[config.mk]
export PLATFORM = asap7
export DESIGN_NAME = tuple_delay_3
export DESIGN_NICKNAME = d
export VERILOG_FILES = /design/src/rtl/tuple_delay_pkg.sv /design/src/rtl/tuple_delay_3_delay_stage.sv /design/src/rtl/tuple_delay_3.sv
export SDC_FILE = /design/constraint.sdc
export NUM_CORES = 1
export LEC_CHECK = 0
export BUFFER_PORTS_ARGS = -buffer_cell BUFx4_ASAP7_75t_R
export CAP_MARGIN = 20
export CORE_ASPECT_RATIO = 1.4
export CORE_MARGIN = 1.2
export CORE_UTILIZATION = 45
export CORNER = TC
export DETAILED_ROUTE_END_ITERATION = 16
export PLACE_DENSITY = 0.69
export SYNTH_ARGS = -nofsm -noshare
export SYNTH_HDL_FRONTEND = slang
export SYNTH_SLANG_ARGS = --single-unit
[constraint.sdc]
# times in ps, capacitances in fF
create_clock -name _i_clk -period 110 [get_ports _i_clk]
set_clock_uncertainty 5 [all_clocks]
set_input_delay 33 -clock _i_clk [delete_from_list [all_inputs] [get_ports _i_clk]]
set_output_delay 33 -clock _i_clk [all_outputs]
set_load 5 [all_outputs]
[src/rtl/tuple_delay_pkg.sv]
`default_nettype none
// ============================================================================
//  Module  : tuple_delay_pkg
//  Purpose : Shared defaults and the packed tuple layout for tuple_delay_3.
//            tuple_t places field1 in the upper bits and field2 in the lower
//            bits. This matches the word {input1, input2} carried by the
//            delay line.
//  Revision: 1.0 - initial release
// ============================================================================
package tuple_delay_pkg;

    localparam int c_W1    = 4;
    localparam int c_W2    = 4;
    localparam int c_DEPTH = 3;

    typedef struct packed {
        logic [c_W1-1:0] field1;
        logic [c_W2-1:0] field2;
    } tuple_t;

endpackage : tuple_delay_pkg
`default_nettype wire

[src/rtl/tuple_delay_3_delay_stage.sv]
`default_nettype none
// ============================================================================
//  Module  : delay_stage
//  Purpose : One pipeline register. The clear is synchronous and active-high,
//            and it forces the register to zero.
//  Ports   : i_clk  - clock, rising edge
//            i_rst  - synchronous active-high clear
//            i_d    - data in  [WIDTH-1:0]
//            o_q    - registered data out [WIDTH-1:0]
//  Revision: 1.0 - initial release
// ============================================================================
module delay_stage #(
    parameter int WIDTH = 1
) (
    input  logic             i_clk,
    input  logic             i_rst,
    input  logic [WIDTH-1:0] i_d,
    output logic [WIDTH-1:0] o_q
);

    logic [WIDTH-1:0] r_q;

    always_ff @(posedge i_clk) begin
        if (i_rst) begin
            r_q <= '0;
        end else begin
            r_q <= i_d;
        end
    end

    assign o_q = r_q;

endmodule : delay_stage
`default_nettype wire

[src/rtl/tuple_delay_3.sv]
`default_nettype none
// ============================================================================
//  Module  : tuple_delay_3
//  Purpose : Packs {_i_input1, _i_input2} into a single word. It then delays
//            that word by DEPTH clock cycles. There is no handshake, so the
//            data advances on every rising edge.
//  Ports   : _i_clk          - clock, rising edge
//            _i_rst          - synchronous active-high reset; clears all stages
//            _i_input1       - first tuple field  [W1-1:0]  (upper bits)
//            _i_input2       - second tuple field [W2-1:0]  (lower bits)
//            _i_valid        - input qualifier (TUPLE_DELAY_VALID_EN only)
//            __output_valid  - delayed qualifier (TUPLE_DELAY_VALID_EN only)
//            __output        - delayed packed tuple [W1+W2-1:0]
//  Config  : define TUPLE_DELAY_VALID_EN to add a valid flag. The flag travels
//            alongside the data with the same latency.
//  Revision: 1.0 - initial release
// ============================================================================
module tuple_delay_3
    import tuple_delay_pkg::*;
#(
    parameter int W1    = c_W1,
    parameter int W2    = c_W2,
    parameter int DEPTH = c_DEPTH
) (
    input  logic             _i_clk,
    input  logic             _i_rst,
    input  logic [W1-1:0]    _i_input1,
    input  logic [W2-1:0]    _i_input2,
`ifdef TUPLE_DELAY_VALID_EN
    input  logic             _i_valid,
    output logic             __output_valid,
`endif
    output logic [W1+W2-1:0] __output
);

    localparam int c_WW = W1 + W2;

    logic [c_WW-1:0] w_packed;
    logic [c_WW-1:0] w_stage [DEPTH];

    assign w_packed = {_i_input1, _i_input2};

    // Build the data delay line. Stage 0 captures the packed word, and every
    // later stage captures the stage before it.
    for (genvar gi = 0; gi < DEPTH; gi++) begin : g_data_stage
        logic [c_WW-1:0] w_d;
        if (gi == 0) begin : g_first
            assign w_d = w_packed;
        end else begin : g_chain
            assign w_d = w_stage[gi-1];
        end

        delay_stage #(
            .WIDTH (c_WW)
        ) u_stage (
            .i_clk (_i_clk),
            .i_rst (_i_rst),
            .i_d   (w_d),
            .o_q   (w_stage[gi])
        );
    end

    // The last stage is a register, so no combinational path exists from the
    // inputs to the output.
    assign __output = w_stage[DEPTH-1];

`ifdef TUPLE_DELAY_VALID_EN
    logic w_vstage [DEPTH];

    // The valid chain is independent of the data chain. Data still shifts
    // every cycle, whatever the state of the valid flag.
    for (genvar gv = 0; gv < DEPTH; gv++) begin : g_valid_stage
        logic w_vd;
        if (gv == 0) begin : g_first
            assign w_vd = _i_valid;
        end else begin : g_chain
            assign w_vd = w_vstage[gv-1];
        end

        delay_stage #(
            .WIDTH (1)
        ) u_vstage (
            .i_clk (_i_clk),
            .i_rst (_i_rst),
            .i_d   (w_vd),
            .o_q   (w_vstage[gv])
        );
    end

    assign __output_valid = w_vstage[DEPTH-1];
`endif

endmodule : tuple_delay_3
`default_nettype wire

[asap7_excerpts/config.mk]
# From asap7/config.mk (excerpt)
# A value set with ?= is a default, which the design's own settings replace.
export DONT_USE_CELLS          = *x1p*_ASAP7* *xp*_ASAP7*
export DONT_USE_CELLS          += SDF* ICG*
export MIN_ROUTING_LAYER       ?= M2
export MIN_CLK_ROUTING_LAYER   ?= M4
export MAX_ROUTING_LAYER       ?= M7
[asap7_excerpts/tech.lef]
# From asap7/lef/asap7_tech_1x_201209.lef (excerpt)
LAYER M1
  TYPE ROUTING ;
  DIRECTION VERTICAL ;
  PITCH 0.036 ;
  WIDTH 0.018 ;
END M1
LAYER M2
  TYPE ROUTING ;
  DIRECTION HORIZONTAL ;
  WIDTH 0.018 ;
  PITCH 0.045 0.036 ;
END M2
LAYER M3
  TYPE ROUTING ;
  DIRECTION VERTICAL ;
  PITCH 0.036 ;
  WIDTH 0.018 ;
END M3
LAYER M4
  TYPE ROUTING ;
  DIRECTION HORIZONTAL ;
  PITCH 0.048 ;
  WIDTH 0.024 ;
END M4
LAYER M5
  TYPE ROUTING ;
  DIRECTION VERTICAL ;
  PITCH 0.048 ;
  WIDTH 0.024 ;
END M5
LAYER M6
  TYPE ROUTING ;
  DIRECTION HORIZONTAL ;
  PITCH 0.064 ;
  WIDTH 0.032 ;
END M6
LAYER M7
  TYPE ROUTING ;
  DIRECTION VERTICAL ;
  PITCH 0.064 ;
  WIDTH 0.032 ;
  TYPE ROUTING ;
  DIRECTION VERTICAL ;
END M7
# From asap7/lef/asap7sc7p5t_28_R_1x_220121a.lef (excerpt)
SITE asap7sc7p5t
  CLASS CORE ;
  SIZE 0.054 BY 0.270 ;
END asap7sc7p5t
[asap7_excerpts/setRC.tcl]
# From asap7/setRC.tcl (excerpt)
# Resistance in kohm and capacitance in fF, per um of wire. Final timing uses extracted values instead.
set_layer_rc -layer M2 -resistance 4.62311E-02 -capacitance 1.84542E-01
set_layer_rc -layer M3 -resistance 3.63251E-02 -capacitance 1.53955E-01
set_layer_rc -layer M4 -resistance 2.03083E-02 -capacitance 1.89434E-01
set_layer_rc -layer M5 -resistance 1.93005E-02 -capacitance 1.71593E-01
set_layer_rc -layer M6 -resistance 1.18619E-02 -capacitance 1.76146E-01
set_layer_rc -layer M7 -resistance 1.25311E-02 -capacitance 1.47030E-01
set_wire_rc -signal -resistance 3.23151E-02 -capacitance 1.73323E-01
set_wire_rc -clock -resistance 5.13971E-02 -capacitance 1.44549E-01
[asap7_excerpts/cells.lib]
/* Parts of the Liberty data used for synthesis and timing (excerpt, values as in the source).
   Cells: for some kinds of gate, the type with the most instances after synthesis of run 1. Some
   cells of the worst setup path after layout of run 1 are included. Some of that path's arcs have
   their delay table, in full. Units and nominal conditions, the same in each file, are given once.
   Everything else is left out. */
/* asap7/lib/NLDM/asap7sc7p5t_INVBUF_RVT_TT_nldm_220122.lib.gz */
library (asap7sc7p5t_INVBUF_RVT_TT_nldm_211120) {
  delay_model : table_lookup;
  capacitive_load_unit (1,ff);
  leakage_power_unit : "1pW";
  time_unit : "1ps";
  voltage_unit : "1V";
  nom_temperature : 25;
  nom_voltage : 0.7;
  operating_conditions (PVT_0P7V_25C) {
    process : 1;
    temperature : 25;
    voltage : 0.7;
  }
  lu_table_template (delay_template_7x7_x1) {
    variable_1 : input_net_transition;
    variable_2 : total_output_net_capacitance;
  }
  cell (BUFx6f_ASAP7_75t_R) {
    area : 0.1458;
    pin (Y) {
      direction : output;
      function : "A";
      timing () {
        related_pin : "A";
        timing_sense : positive_unate;
        timing_type : combinational;
        cell_rise (delay_template_7x7_x1) {
          index_1 ("5, 10, 20, 40, 80, 160, 320");
          index_2 ("2.88, 5.76, 11.52, 23.04, 46.08, 92.16, 184.32");
          values ( \
            "14.6889, 17.1104, 21.3629, 29.3102, 44.8283, 75.684, 137.297", \
            "16.4199, 18.8364, 23.095, 31.0416, 46.5694, 77.4367, 139.047", \
            "19.7255, 22.1322, 26.3731, 34.3126, 49.7557, 80.5637, 142.182", \
            "24.7103, 27.1907, 31.4782, 39.4574, 54.9336, 85.8037, 147.427", \
            "31.5073, 34.1041, 38.4662, 46.4557, 61.9693, 92.7839, 154.335", \
            "40.4254, 43.3018, 47.886, 55.9021, 71.342, 102.21, 164.215", \
            "51.7087, 55.0676, 60.1395, 68.4044, 83.7605, 114.497, 176.085" \
          );
        }
      }
    }
    pin (A) {
      direction : input;
      capacitance : 1.20287;
    }
  }
  cell (INVx1_ASAP7_75t_R) {
    area : 0.04374;
    pin (Y) {
      direction : output;
      function : "!A";
      timing () {
        related_pin : "A";
        timing_sense : negative_unate;
        timing_type : combinational;
        cell_rise (delay_template_7x7_x1) {
          index_1 ("5, 10, 20, 40, 80, 160, 320");
          index_2 ("0.72, 1.44, 2.88, 5.76, 11.52, 23.04, 46.08");
          values ( \
            "6.90715, 9.84125, 15.5755, 26.9756, 49.6911, 95.0852, 185.841", \
            "8.69936, 11.6159, 17.3129, 28.738, 51.4415, 96.774, 187.526", \
            "11.5932, 15.2686, 21.1646, 32.4575, 55.0418, 100.506, 191.151", \
            "15.6899, 20.6986, 28.2361, 39.9619, 62.513, 107.798, 198.791", \
            "21.0838, 28.1233, 38.7407, 54.3196, 77.9532, 123.03, 213.516", \
            "28.5652, 38.3047, 53.061, 74.7708, 106.1, 154.007, 243.749", \
            "38.8422, 52.0426, 72.259, 102.852, 146.785, 210.057, 305.864" \
          );
        }
      }
    }
    pin (A) {
      direction : input;
      capacitance : 0.619928;
    }
  }
}
/* asap7/lib/NLDM/asap7sc7p5t_SEQ_RVT_TT_nldm_220123.lib */
library (asap7sc7p5t_SEQ_RVT_TT_nldm_220123) {
  lu_table_template (delay_template_7x7) {
    variable_1 : input_net_transition;
    variable_2 : total_output_net_capacitance;
  }
  cell (DFFHQNx1_ASAP7_75t_R) {
    area : 0.2916;
    leakage_power () {
      value : 229.737;
    }
    pin (QN) {
      direction : output;
      function : "IQN";
      timing () {
        related_pin : "CLK";
        timing_sense : non_unate;
        timing_type : rising_edge;
        cell_fall (delay_template_7x7) {
          index_1 ("5, 10, 20, 40, 80, 160, 320");
          index_2 ("0.72, 1.44, 2.88, 5.76, 11.52, 23.04, 46.08");
          values ( \
            "45.3965, 50.6291, 58.9449, 71.3712, 92.0028, 130.155, 205.035", \
            "47.1353, 52.3665, 60.6831, 73.1098, 93.7363, 131.906, 206.78", \
            "50.4067, 55.6394, 63.9543, 76.3841, 97.0178, 135.181, 210.049", \
            "56.0443, 61.2689, 69.5821, 82.014, 102.663, 140.816, 215.688", \
            "63.7522, 69.0054, 77.3232, 89.7627, 110.403, 148.556, 223.446", \
            "74.2208, 79.4393, 87.7537, 100.194, 120.85, 159.017, 233.905", \
            "88.24, 93.4425, 101.744, 114.199, 134.848, 173.039, 247.907" \
          );
        }
      }
    }
    pin (CLK) {
      direction : input;
      capacitance : 0.474736;
    }
    pin (D) {
      direction : input;
      capacitance : 0.558822;
    }
    ff (IQN,IQNN) {
      clocked_on : "CLK";
      next_state : "!D";
    }
  }
}
/* asap7/lib/NLDM/asap7sc7p5t_SIMPLE_RVT_TT_nldm_211120.lib.gz */
library (asap7sc7p5t_SIMPLE_RVT_TT_nldm_211120) {
  cell (AND2x2_ASAP7_75t_R) {
    area : 0.08748;
    leakage_power () {
      value : 149.786;
    }
    pin (Y) {
      direction : output;
      function : "(A * B)";
    }
    pin (A) {
      direction : input;
      capacitance : 0.483326;
    }
    pin (B) {
      direction : input;
      capacitance : 0.526322;
    }
  }
  cell (NOR2x2_ASAP7_75t_R) {
    area : 0.1458;
    leakage_power () {
      value : 164.126;
    }
    pin (Y) {
      direction : output;
      function : "(!A * !B)";
    }
    pin (A) {
      direction : input;
      capacitance : 1.93079;
    }
    pin (B) {
      direction : input;
      capacitance : 2.05083;
    }
  }
}
**After elaboration in Yosys (flattened, before gate mapping)**

Cells that the tools add are included.
W data, S select, Z words.

- Word-level logic and storage cells: 3
- Output and inout bits: 8
- Register bits: 24

**Longest topological paths before layout**

Gate-level depths: netlist of run 1.

- Depth after elaboration: 0
- Mapped depth: 3

**Modules after synthesis**

Synthesis of run 1 repeated with hierarchy kept, for this count alone.

- Cell total of the unflattened synthesis: 75
- Area, all modules: 10.410 µm²

By module, submodules not included:

| module | seq. area each (µm²) | cells an instance | area each (µm²) | instances |
|---|---|---|---|---|
| delay_stage | 2.333 | 25 | 3.470 | 3 |

**Least setup slack after synthesis of run 1**

OpenSTA, ideal clock, no wires.

- Kind: register to output
- Start: reg g_data_stage[2].u_stage.r_q[0]
- End: out __output[0]
- Data required time: 72.0 ps
- Arrival time: 71.6 ps
- Setup slack: 0.4 ps
- Stages on the path, launching flop included: 2
- Cells stage by stage: DFFHQNx1 INVx1

RTL lines:

| item | line | RTL |
|---|---|---|
| from (decl) | tuple_delay_3_delay_stage.sv:21 | `logic [WIDTH-1:0] r_q;` |
| from (signal assigned) | tuple_delay_3_delay_stage.sv:27 | `r_q <= i_d;` |
| to (decl) | tuple_delay_3.sv:33 | `output logic [W1+W2-1:0] __output` |

No word-level cell between the ends.

**Worst setup path in the final report of run 1**

- Start: reg g_data_stage[2].u_stage.r_q[7]
- End: out __output[7]

No word-level cell between the ends.

**The excerpt's cells in the synthesized netlist of run 1**

Cells by type:

| cell | number | area of all instances (µm²) |
|---|---|---|
| DFFHQNx1 | 24 | 6.998 |
| NOR2x2 | 10 | 1.458 |
| AND2x2 | 8 | 0.700 |
| INVx1 | 8 | 0.350 |
| other types (3) | 9 | 1.123 |
| all cells | 59 | 10.629 |

**Cell delays on the worst setup path of the routed design of run 1**

With extracted wires. A load is pins plus wire; the timer also models wire resistance, so a delay can differ from the table's value at that load.

- Kind: register to output
- Launch clock arrival: 47.7 ps

Arc by arc:

| cell | pins | transitions | wire delay to the input (ps) | input slew (ps) | load capacitance (fF) | cell delay (ps) | arrival at the output (ps) |
|---|---|---|---|---|---|---|---|
| DFFHQNx1 | CLK->QN | rise->fall | 0.0 | 38.5 | 0.66 | 55.2 | 102.9 |
| INVx1 | A->Y | fall->rise | 0.0 | 17.9 | 1.30 | 13.8 | 116.7 |
| BUFx6f | A->Y | rise->rise | 0.1 | 16.3 | 5.15 | 20.2 | 137.0 |

- Arrival time: 137.4 ps
- Data required time: 72.0 ps
- Setup slack: -65.4 ps

==> impl_results.md, run 1 <==
- RSZ-0062 raised after global routing: true
- Die Area: between 50 and 60 um^2
- Worst Path Required: around 70 ps
- Die Wd: ~6.5 um
- Site Rows: 20
- Critical path's slowest cell: DFFHQNx1
- Syn_area_per_cell: 0.1802 um^2
- Slew margin rel.: 87.97%
- Fraction of layout cells with a size suffix above 1: a little under three fifths
- Cells along the critical path: INVx1 -> BUFx6f
- Max Cap Violations: 0
- Clock buffer depth: 2
- Final routed DRC violation total: 0
- Startpoint type of the worst setup path: flip-flop
- Total Wirelength: around 97 um
- Wire length per cell: 0.7519 um
- Antenna-violating nets left: 0
- Area share of the largest cell type after synthesis: around 66%
- Die H: slightly above 8 um
- PortBufs: 17
- Seq/Total Area, Yosys: around two thirds
- HP Class: input pin to flip-flop
- Worst-Skew Late Latency: between 40 and 50 ps
- Fill cells: 100
- Gr usage total: under 10%
- Largest register FFs: 24
- Layout area overhead: 37.86%
- F_max: 5.701 GHz
- Pleak: 13.26 nW
- Final min period: between 150 and 200 ps
- Most common cell after layout, fill and taps aside: DFFHQNx1
- Area after DPL: ~13 um^2
- N_diodes: 0
- FF-to-FF path depth: 1
- Worst-margin pin slew: approximately 38 ps
- Post-Syn Instances: slightly below 60
- Area leader, netlist: DFFHQNx1
- Violated checks: setup timing
- Worst Hold Margin: approximately 10 ps
- Core Box Area: 21.87 um^2
- CTS H-tree depth: 1
- Clk slew on worst S/H paths: 38 ps
- # setup viols final: 8
- WL M3: around 50 um
- Vias post-DR: approximately 500
- VDD IR max: about 0.01 V
- Worst r2r src: g_data_stage[0].u_stage.o_q[5]$_SDFF_PP0_
- Vias in the first global route: 518
- Avg Vias per Cell: just under 4
- Cells on Worst Hold Path: 3
- Clock root cell: BUFx2
- CTS tree: done
- Number of non-filler instances in the completed layout: 129
- Hpwl dp: roughly 80 um
- Top sig layer: M5
- Drt initial violations: 0
- Final instance area: approximately 15 um^2
- Synth unique cells: 7
- Gr ovfl total: 0
- Largest net degree at the start of global routing: 14
- Outcome: finished, violations left
- Critical path class: flip-flop to output port
- Placer Congestion: 0.4482
- Slew Viols, Final: 0
- Worst R2R End: g_data_stage[1].u_stage.o_q[5]$_SDFF_PP0_
- Critical Path Sink Type: output port
- Postcts setup bufs: 0
- Critical Path AT: roughly 140 ps
- Top post-synthesis cells by area: DFFHQNx1 66%, NOR2x2 14%, AND2x2 6.6%
- CTS sink count: 24
- Critical path's largest stage delay: 55 ps
- Hold Crit Endpoint: g_data_stage[1].u_stage.o_q[5]$_SDFF_PP0_
- Synth warnings: 1
- Largest fanout on the critical path: 1
- Ports: 18
- Placed cell count: between 100 and 150
- Syn_nets: approximately 70
- M2 WL: around 24 um
- Initial Util: between 40% and 50%
- Tcrit/Tclk final: 159.5%
- Final hold viol count: 0
- Fin nets: 100
- M4 WL: roughly 19 um
- First-pass GRT wire length: 186 um
- Synthesized area: ~11 um^2
- R2R setup slack: a little over 20 ps
- Hold path start: _i_rst
- P per Cell Area: roughly 30000 nW/um^2
- CTS Buf Count: 3
- Seq cells post-synth: 24
- 1st-pass router iterations: 1
- Final worst slack: -65.42 ps
- Most frequent cells in the layout: 24 x DFFHQNx1, 11 x BUFx2, 10 x NOR2x2, 10 x BUFx6f, 9 x BUFx4
cell type report:
class / instances / area [um^2] / share of cell area [%]
Clock buffer: 4 / 0.3353 / 2.289
Timing Repair Buffer: 28 / 3.047 / 20.80
Tap cell: 40 / 1.166 / 7.960
Sequential cell: 24 / 6.998 / 47.76
Multi-Input combinational cell: 24 / 2.683 / 18.31
Inverter: 9 / 0.4228 / 2.886
kinds of logic (layout without fill, tap and decap cells):
| logic type | count (synthesis) | after routing | share of synthesized area, % |
|---|---|---|---|
| and+or+nand+nor | 24 | 24 | 25.24 |
| buffers and inverters | 11 | 41 | 8.916 |
| DFF | 24 | 24 | 65.84 |
layer usage:
metal,up-vias,track usage [%]
M1,225,-
M2,239,3.852
M3,26,5.455
M7,-,0
M6,0,0
M4,7,2.862
M5,0,1.584
stage by stage:
stage / setup slack (ps) / utilization, % / power, mW / setup TNS (ps)
finish: -65.42 / 67.00 / 0.4332 / -519.0
global route: -74.28 / 67.00 / 0.4463 / -577.5
CTS: -66.43 / 67.00 / 0.4349 / -524.8
detailed placement: -15.46 / 61.20 / 0.3206 / -402.3
global placement: -14.04 / 61.20 / 0.3198 / -363.1
floorplan: 0.3913 / - / 0.3084 / 0
worst max-delay path: cells and delay by family, from the launching register on:
kind	cells	cell delay, ps
flip-flops	1	55
buffers and inverters	2	34
cell usage after synthesis:
library cell / n
DFFHQNx1: 24
NOR2x2: 10
AND2x2: 8
INVx1: 8
NOR2x1: 6
BUFx12f: 2
INVx3: 1
timing repair:
| action | in CTS | in global routing |
|---|---|---|
| resized for setup | 16 | 0 |
| endpoints found under the setup margin | 8 | 8 |
| endpoints found under the hold margin | 8 | 0 |
| hold buffers | 8 | 0 |
how the worst max path moves through the flow:
stage	start	depth (start not counted)	end
final	g_data_stage[2].u_stage.o_q[7]$_SDFF_PP0_	2	__output[7]
after global routing	g_data_stage[2].u_stage.o_q[1]$_SDFF_PP0_	2	__output[1]
after CTS	g_data_stage[2].u_stage.o_q[7]$_SDFF_PP0_	2	__output[7]
after detailed placement	_i_rst	3	g_data_stage[1].u_stage.o_q[0]$_SDFF_PP0_
after global placement	_i_rst	3	g_data_stage[1].u_stage.o_q[0]$_SDFF_PP0_
after floorplan	g_data_stage[2].u_stage.o_q[0]$_SDFF_PP0_	1	__output[0]
where the power goes:
| part | leakage, nW | internal, mW | switching, mW |
|---|---|---|---|
| registers | 5.39 | 0.264 | 0.00584 |
| clock network | 0.341 | 0.0448 | 0.0727 |
| logic | 7.53 | 0.0268 | 0.0188 |
Power figures use the tool's default switching activity.
==> run 2, diff against run 1 <==
--- a/config.mk
+++ b/config.mk
@@ -15,4 +15,6 @@
 export PLACE_DENSITY = 0.69
 export SYNTH_ARGS = -nofsm -noshare
 export SYNTH_HDL_FRONTEND = slang
+export SYNTH_HIERARCHICAL = 1
+export SYNTH_MINIMUM_KEEP_SIZE = 0
 export SYNTH_SLANG_ARGS = --single-unit
==> run 2 against run 1 <==
Against the previous run: the run still ends with setup timing unresolved; cell count grew 11%; combinational power decreased by 4%; global-route usage rose by 0.055 points; worst hold slack gained 5.9 ps; register-to-register slack worse by 9 ps; non-clock buffer count shrank 3; via count increased by 5.8%; sequential power is essentially flat; sequential share of layout area rose by 0.63 points; critical path depth is the same; critical endpoint unchanged.
==> impl_results.md, run 2 <==
- Outcome: finished, violations left
- Violated checks: setup timing
- Placer Congestion: 0.4592
- Area share of the largest cell type after synthesis: 67.23%
- Synthesized area: around 10 um^2
- Register area: 6.998 um^2
- First-pass GRT wire length: 188 um
- P per Cell Area: ~28000 nW/um^2
- M4 WL: between 15 and 20 um
- Post-Syn Instances: 75
- M2 WL: between 30 and 40 um
- Top Family by Delay on Critical Path: flip-flops
- Worst setup path endpoint: __output[7]
- Die Wd: approximately 6.5 um
- Worst r2r src: g_data_stage[1].u_stage/o_q[2]$_SDFF_PP0_
- Syn_area_per_cell: approximately 0.14 um^2
- Synth Flop Type: DFFHQNx1
- FFs w/ async S/R, synth: 0%
- NetSw: between 0.08 and 0.09 mW
- Vias post-DR: about 530
- Final hold viol count: 0
- Place WS: -13.17 ps
- F_max: about 5.8 GHz
- Critical path buffers and inverters: 2
- Worst R2R End: g_data_stage[2].u_stage/o_q[2]$_SDFF_PP0_
- Seq cells post-synth: 24
- Total Wirelength: ~110 um
- VDD IR max: slightly above 0.009 V
- Wire length per cell: about 0.76 um
- CTS H-tree depth: 1
- N_diodes: 0
- Initial Util: 48.24%
- Sequential fraction of design power: about two thirds
- Seq/Total Area, Yosys: 67.23%
- Critical Path AT: 136 ps
- Hold path start: _i_rst
- Ports: 18
- Post-synth top cells: 24 x AND2x2, 24 x DFFHQNx1, 24 x INVx1
- Critical path class: flip-flop to output port
- Critical path's largest stage delay: between 50 and 60 ps
- CP Launch Point: g_data_stage[2].u_stage/o_q[7]$_SDFF_PP0_
- R2R setup slack: around 12 ps
- Synth unique cells: 4
- Fill cells: about 100
- FF-to-FF path depth: 2
- Critical path's slowest cell: DFFHQNx1
- Drt initial violations: 0
- CTS Buf Count: 3
- Gr ovfl total: 0
- PortBufs: 17
- Area after DPL: ~13 um^2
- Largest register FFs: 24
- Area leader, netlist: DFFHQNx1
- Setup_tns: -505.4 ps
- Max Cap Violations: 0
- Clock root cell: BUFx2
- Avg Vias per Cell: ~3.7
- Final routed DRC violation total: 0
- Slew Viols, Final: 0
- Most frequent cells in the layout: 24 x INVx1, 24 x AND2x2, 24 x DFFHQNx1
- Top post-synthesis cells by area: DFFHQNx1 67%, AND2x2 20%, INVx1 10%
- Cells along the critical path: INVx1 -> BUFx6f
- Postcts setup bufs: 0
- Switching power share of the total: a little over a fifth
- Final worst slack: -63.60 ps
- Gr usage total: 2.820%
- Worst-Skew Late Latency: 47 ps
- Hpwl dp: 87.20 um
- Syn_nets: between 80 and 90
- Antenna-violating nets left: 0
- Clk slew on worst S/H paths: roughly 36 ps
- Final min period: about 170 ps
- Synth warnings: 35
- WP depth: 2
- Internal Power: ~0.32 mW
- Startpoint type of the worst setup path: flip-flop
- Die H: 8.090 um
- Vias in the first global route: ~550
- HP Class: input pin to flip-flop
- Fraction of layout cells with a size suffix above 1: 53.40%
- Multi-input logic area: 2.100 um^2
- # setup viols final: 8
- Final instance area: 14.46 um^2
- Tcrit/Tclk final: 157.8%
- Fin nets: approximately 120
- Worst-margin pin slew: 35.65 ps
- Core Box Area: 21.58 um^2
- WL M3: around 51 um
- Largest fanout on the critical path: 1
- Slew margin rel.: 88.86%
- Clock buffer depth: 2
- Final core occ: 67.03%
- Combinational share of power: about a tenth
- CTS sink count: 24
- Die Area: 52.29 um^2
- 1st-pass router iterations: 1
- Site Rows: 20
- Worst Path Required: between 70 and 80 ps
- Clk pwr share: a little under a quarter
- Critical Path Sink Type: output port
- RSZ-0062 raised after global routing: true
- CTS tree: done
- Largest net degree at the start of global routing: 13
- Pleak: about 14 nW
- Layout area overhead: 38.94%
==> run 2: cell families after synthesis <==
logic type             count (synthesis)  share of synthesized area (%)
buffers and inverters                 27                          12.61
and+or+nand+nor                       24                          20.17
DFF                                   24                          67.23
==> run 2: worst min-delay path, delay by kind of cell <==
family	cells	cell delay (ps)
buffers and inverters	2	35
AND/OR/NAND/NOR	1	19
==> run 2: through the flow <==
step / total power [mW] / instances / hold slack, ps
after floorplan: 0.2998 / 75 / 34.05
after global placement: 0.3142 / 132 / 54.06
after detailed placement: 0.3151 / 132 / 54.21
after CTS: 0.4052 / 135 / 0.2457
after global routing: 0.4179 / 143 / 14.73
final: 0.4076 / 143 / 16.30
==> run 2: cell type report <==
type	count	share of cell area, %
sequential	24	48.39
clock buffer	3	1.512
tap	40	8.064
inverter	27	9.073
timing repair buffer	25	18.45
multi-input combinational	24	14.52
==> run 2: worst min-delay path by stage <==
stage / to / slack (ps) / depth (start not counted)
floorplan: g_data_stage[0].u_stage/o_q[0]$_SDFF_PP0_ / 34 / 1
global placement: g_data_stage[1].u_stage/o_q[3]$_SDFF_PP0_ / 54 / 2
detailed placement: g_data_stage[1].u_stage/o_q[5]$_SDFF_PP0_ / 54 / 2
CTS: g_data_stage[0].u_stage/o_q[1]$_SDFF_PP0_ / 0.2 / 2
global route: g_data_stage[1].u_stage/o_q[6]$_SDFF_PP0_ / 15 / 3
finish: g_data_stage[1].u_stage/o_q[6]$_SDFF_PP0_ / 16 / 3
==> run 2: per-layer routing <==
layer,global-route usage (%),share of wire [%],vias to the layer above
M2,4.077,35,243
M5,1.663,2.8,0
M3,5.556,47,23
M6,0,0,0
M7,0,0,-
M1,-,-,254
M4,2.724,15,6
==> run 2: what timing repair did <==
action                     4_1_cts  5_1_grt
setup endpoints to repair        8        8
hold endpoints to repair         0        8
hold buffers                     0        8
gates resized for setup         16        0
==> run 2: power groups by stage <==
stage	clock [mW]	combinational, mW	sequential, mW
2_1_floorplan	0	0.0218	0.278
3_3_place_gp	0	0.0361	0.278
3_5_place_dp	0	0.0369	0.278
4_1_cts	0.0989	0.0392	0.267
5_1_grt	0.105	0.0458	0.267
6_report	0.0969	0.0436	0.267
==> run 3, diff against run 2 <==
--- a/config.mk
+++ b/config.mk
@@ -5,14 +5,15 @@
 export SDC_FILE = /design/constraint.sdc
 export NUM_CORES = 1
 export LEC_CHECK = 0
-export BUFFER_PORTS_ARGS = -buffer_cell BUFx4_ASAP7_75t_R
+export ABC_CLOCK_PERIOD_IN_PS = 150
+export BUFFER_PORTS_ARGS = -buffer_cell BUFx2_ASAP7_75t_R
 export CAP_MARGIN = 20
 export CORE_ASPECT_RATIO = 1.4
 export CORE_MARGIN = 1.2
 export CORE_UTILIZATION = 45
 export CORNER = TC
 export DETAILED_ROUTE_END_ITERATION = 16
-export PLACE_DENSITY = 0.69
+export PLACE_DENSITY = 0.72
 export SYNTH_ARGS = -nofsm -noshare
 export SYNTH_HDL_FRONTEND = slang
 export SYNTH_HIERARCHICAL = 1
==> constraint.sdc (replaced) <==
# times in ps, capacitances in fF
create_clock -name _i_clk -period 150 [get_ports _i_clk]
set_clock_uncertainty 5 [all_clocks]
set_input_delay 45 -clock _i_clk [delete_from_list [all_inputs] [get_ports _i_clk]]
set_output_delay 45 -clock _i_clk [all_outputs]
set_load 5 [all_outputs]
==> run 3 against run 2 <==
Against the previous run: the flow still finishes with violations (setup timing); core utilization shrank 4.9 points; clock power shrank 11%; cell count shrank 3.5%; worst hold slack lost 13 ps; flip-flop and latch count is the same; via count shrank 9.3%; non-clock buffer count shrank 6; register-to-register slack gained 37 ps; final area shrank 7.3%; global-route usage shrank 0.31 points; sequential share of layout area grew 3.8 points.
==> impl_results.md, run 3 (synthesis results as in run 2) <==
- Outcome: finished, violations left
- Violated checks: setup timing
- Die H: just over 8 um
- P per Cell Area: between 20000 and 25000 nW/um^2
- Vias post-DR: around 480
- Die Area: about 52 um^2
- Area after DPL: around 13 um^2
- Vias in the first global route: slightly above 400
- Drt initial violations: 3
- Pleak: between 10 and 15 nW
- Tcrit/Tclk final: 125.1%
- Total Wirelength: 94 um
- Fraction of layout cells with a size suffix above 1: approximately half
- Critical path class: flip-flop to output port
- Final hold viol count: 0
- Gr usage total: under 10%
- CTS H-tree depth: 1
- Hpwl dp: 83.70 um
- PortBufs: 17
- Slew margin rel.: between 80 and 90%
- Final min period: 187.7 ps
- N_diodes: 0
- CTS Buf Count: 3
- Place WS: roughly 16 ps
- Final instance area: between 10 and 15 um^2
- Tot Pwr: around 0.31 mW
- First-pass GRT wire length: about 160 um
- Largest register FFs: 24
- Most frequent cells in the layout: 24 x INVx1, 24 x AND2x2, 24 x DFFHQNx1
- M2 WL: approximately 33 um
- Worst Path Required: 100 ps
- CTS tree: done
- # setup viols final: 8
- Ports: 18
- Startpoint type of the worst setup path: flip-flop
- RSZ-0062 raised after global routing: true
- Clock buffer depth: 2
- Initial Util: between 40 and 50%
- Largest fanout on the critical path: 1
- Antenna-violating nets left: 0
- Final worst slack: -37.70 ps
- Critical Path AT: between 100 and 150 ps
- WL M3: approximately 41 um
- Die Wd: approximately 6.5 um
- Worst Hold Margin: ~3.3 ps
- Clk slew on worst S/H paths: roughly 38 ps
- Clock root cell: BUFx2
- Avg Vias per Cell: roughly 3.5
- Worst-margin pin slew: 38.46 ps
- Worst-Skew Late Latency: approximately 48 ps
- Wire length per cell: between 0.6 and 0.7 um
- Site Rows: 20
- Gr ovfl total: 0
- Layout area overhead: 28.85%
- Final routed DRC violation total: 0
- Core Box Area: approximately 22 um^2
- Fin nets: ~110
- F_max: 5.328 GHz
- HP Class: input pin to flip-flop
- 1st-pass router iterations: 2
- Placer Congestion: 0.4502
- Largest net degree at the start of global routing: 14
- CTS sink count: 24
- VDD IR max: 0.007459 V
- Critical Path Sink Type: output port
- M4 WL: around 15 um
- Max Cap Violations: 0
- Slew Viols, Final: 0
==> run 3: cell types whose count changed in the layout (fill, tap and decap cells not counted), sizes merged <==
cell / delta
BUF: -5
==> run 3: final cells by class <==
class / instances / area (um^2)
timing repair buffer: 19 / 1.502
sequential: 24 / 6.998
tap: 40 / 1.166
multi-input combinational: 24 / 2.100
clock buffer: 4 / 0.3353
fill: 117 / 8.165
inverter: 27 / 1.312
==> run 3: repair_timing <==
| action | CTS | global route |
|---|---|---|
| resized for setup | 8 | 0 |
| hold endpoints to repair | 0 | 2 |
| setup buffers | 0 | 0 |
| setup endpoints to repair | 8 | 8 |
| hold buffers | 0 | 2 |
==> run 3: final timing paths <==
kind	from	to	slack [ps]	cells after the start
worst max-delay path	g_data_stage[2].u_stage/o_q[5]$_SDFF_PP0_	__output[5]	-38	2
worst min-delay path	_i_input2[1]	g_data_stage[0].u_stage/o_q[1]$_SDFF_PP0_	3	2
worst max register to register	g_data_stage[0].u_stage/o_q[1]$_SDFF_PP0_	g_data_stage[1].u_stage/o_q[1]$_SDFF_PP0_	49	2
worst min register to register	g_data_stage[0].u_stage/o_q[1]$_SDFF_PP0_	g_data_stage[1].u_stage/o_q[1]$_SDFF_PP0_	51	2
==> run 3: critical path, cell delays in order, from the launching register on <==
cell,delay (ps)
DFFHQNx1,56
INVx1,11
BUFx3,23
==> run 3: power breakdown <==
group,switching (mW),internal [mW],total (mW)
registers,0.00199,0.194,0.196
clock network,0.0535,0.0329,0.0864
logic,0.0113,0.0135,0.0248
total,0.0668,0.240,0.307
==> run 3: layer usage <==
metal	share of wire, %	vias up	GRT usage (%)
M7	0	-	0
M6	0	0	0
M5	3.2	0	1.663
M4	16	6	2.644
M3	44	23	4.019
M2	35	205	4.366
M1	-	243	-
==> run 3: metrics by stage <==
step	std cells	utilization (%)	setup TNS, ps
2_1_floorplan	75	-	0
3_3_place_gp	132	59.39	0
3_5_place_dp	132	59.39	0
4_1_cts	136	61.49	-306.1
5_1_grt	138	62.16	-352.0
6_report	138	62.16	-295.0
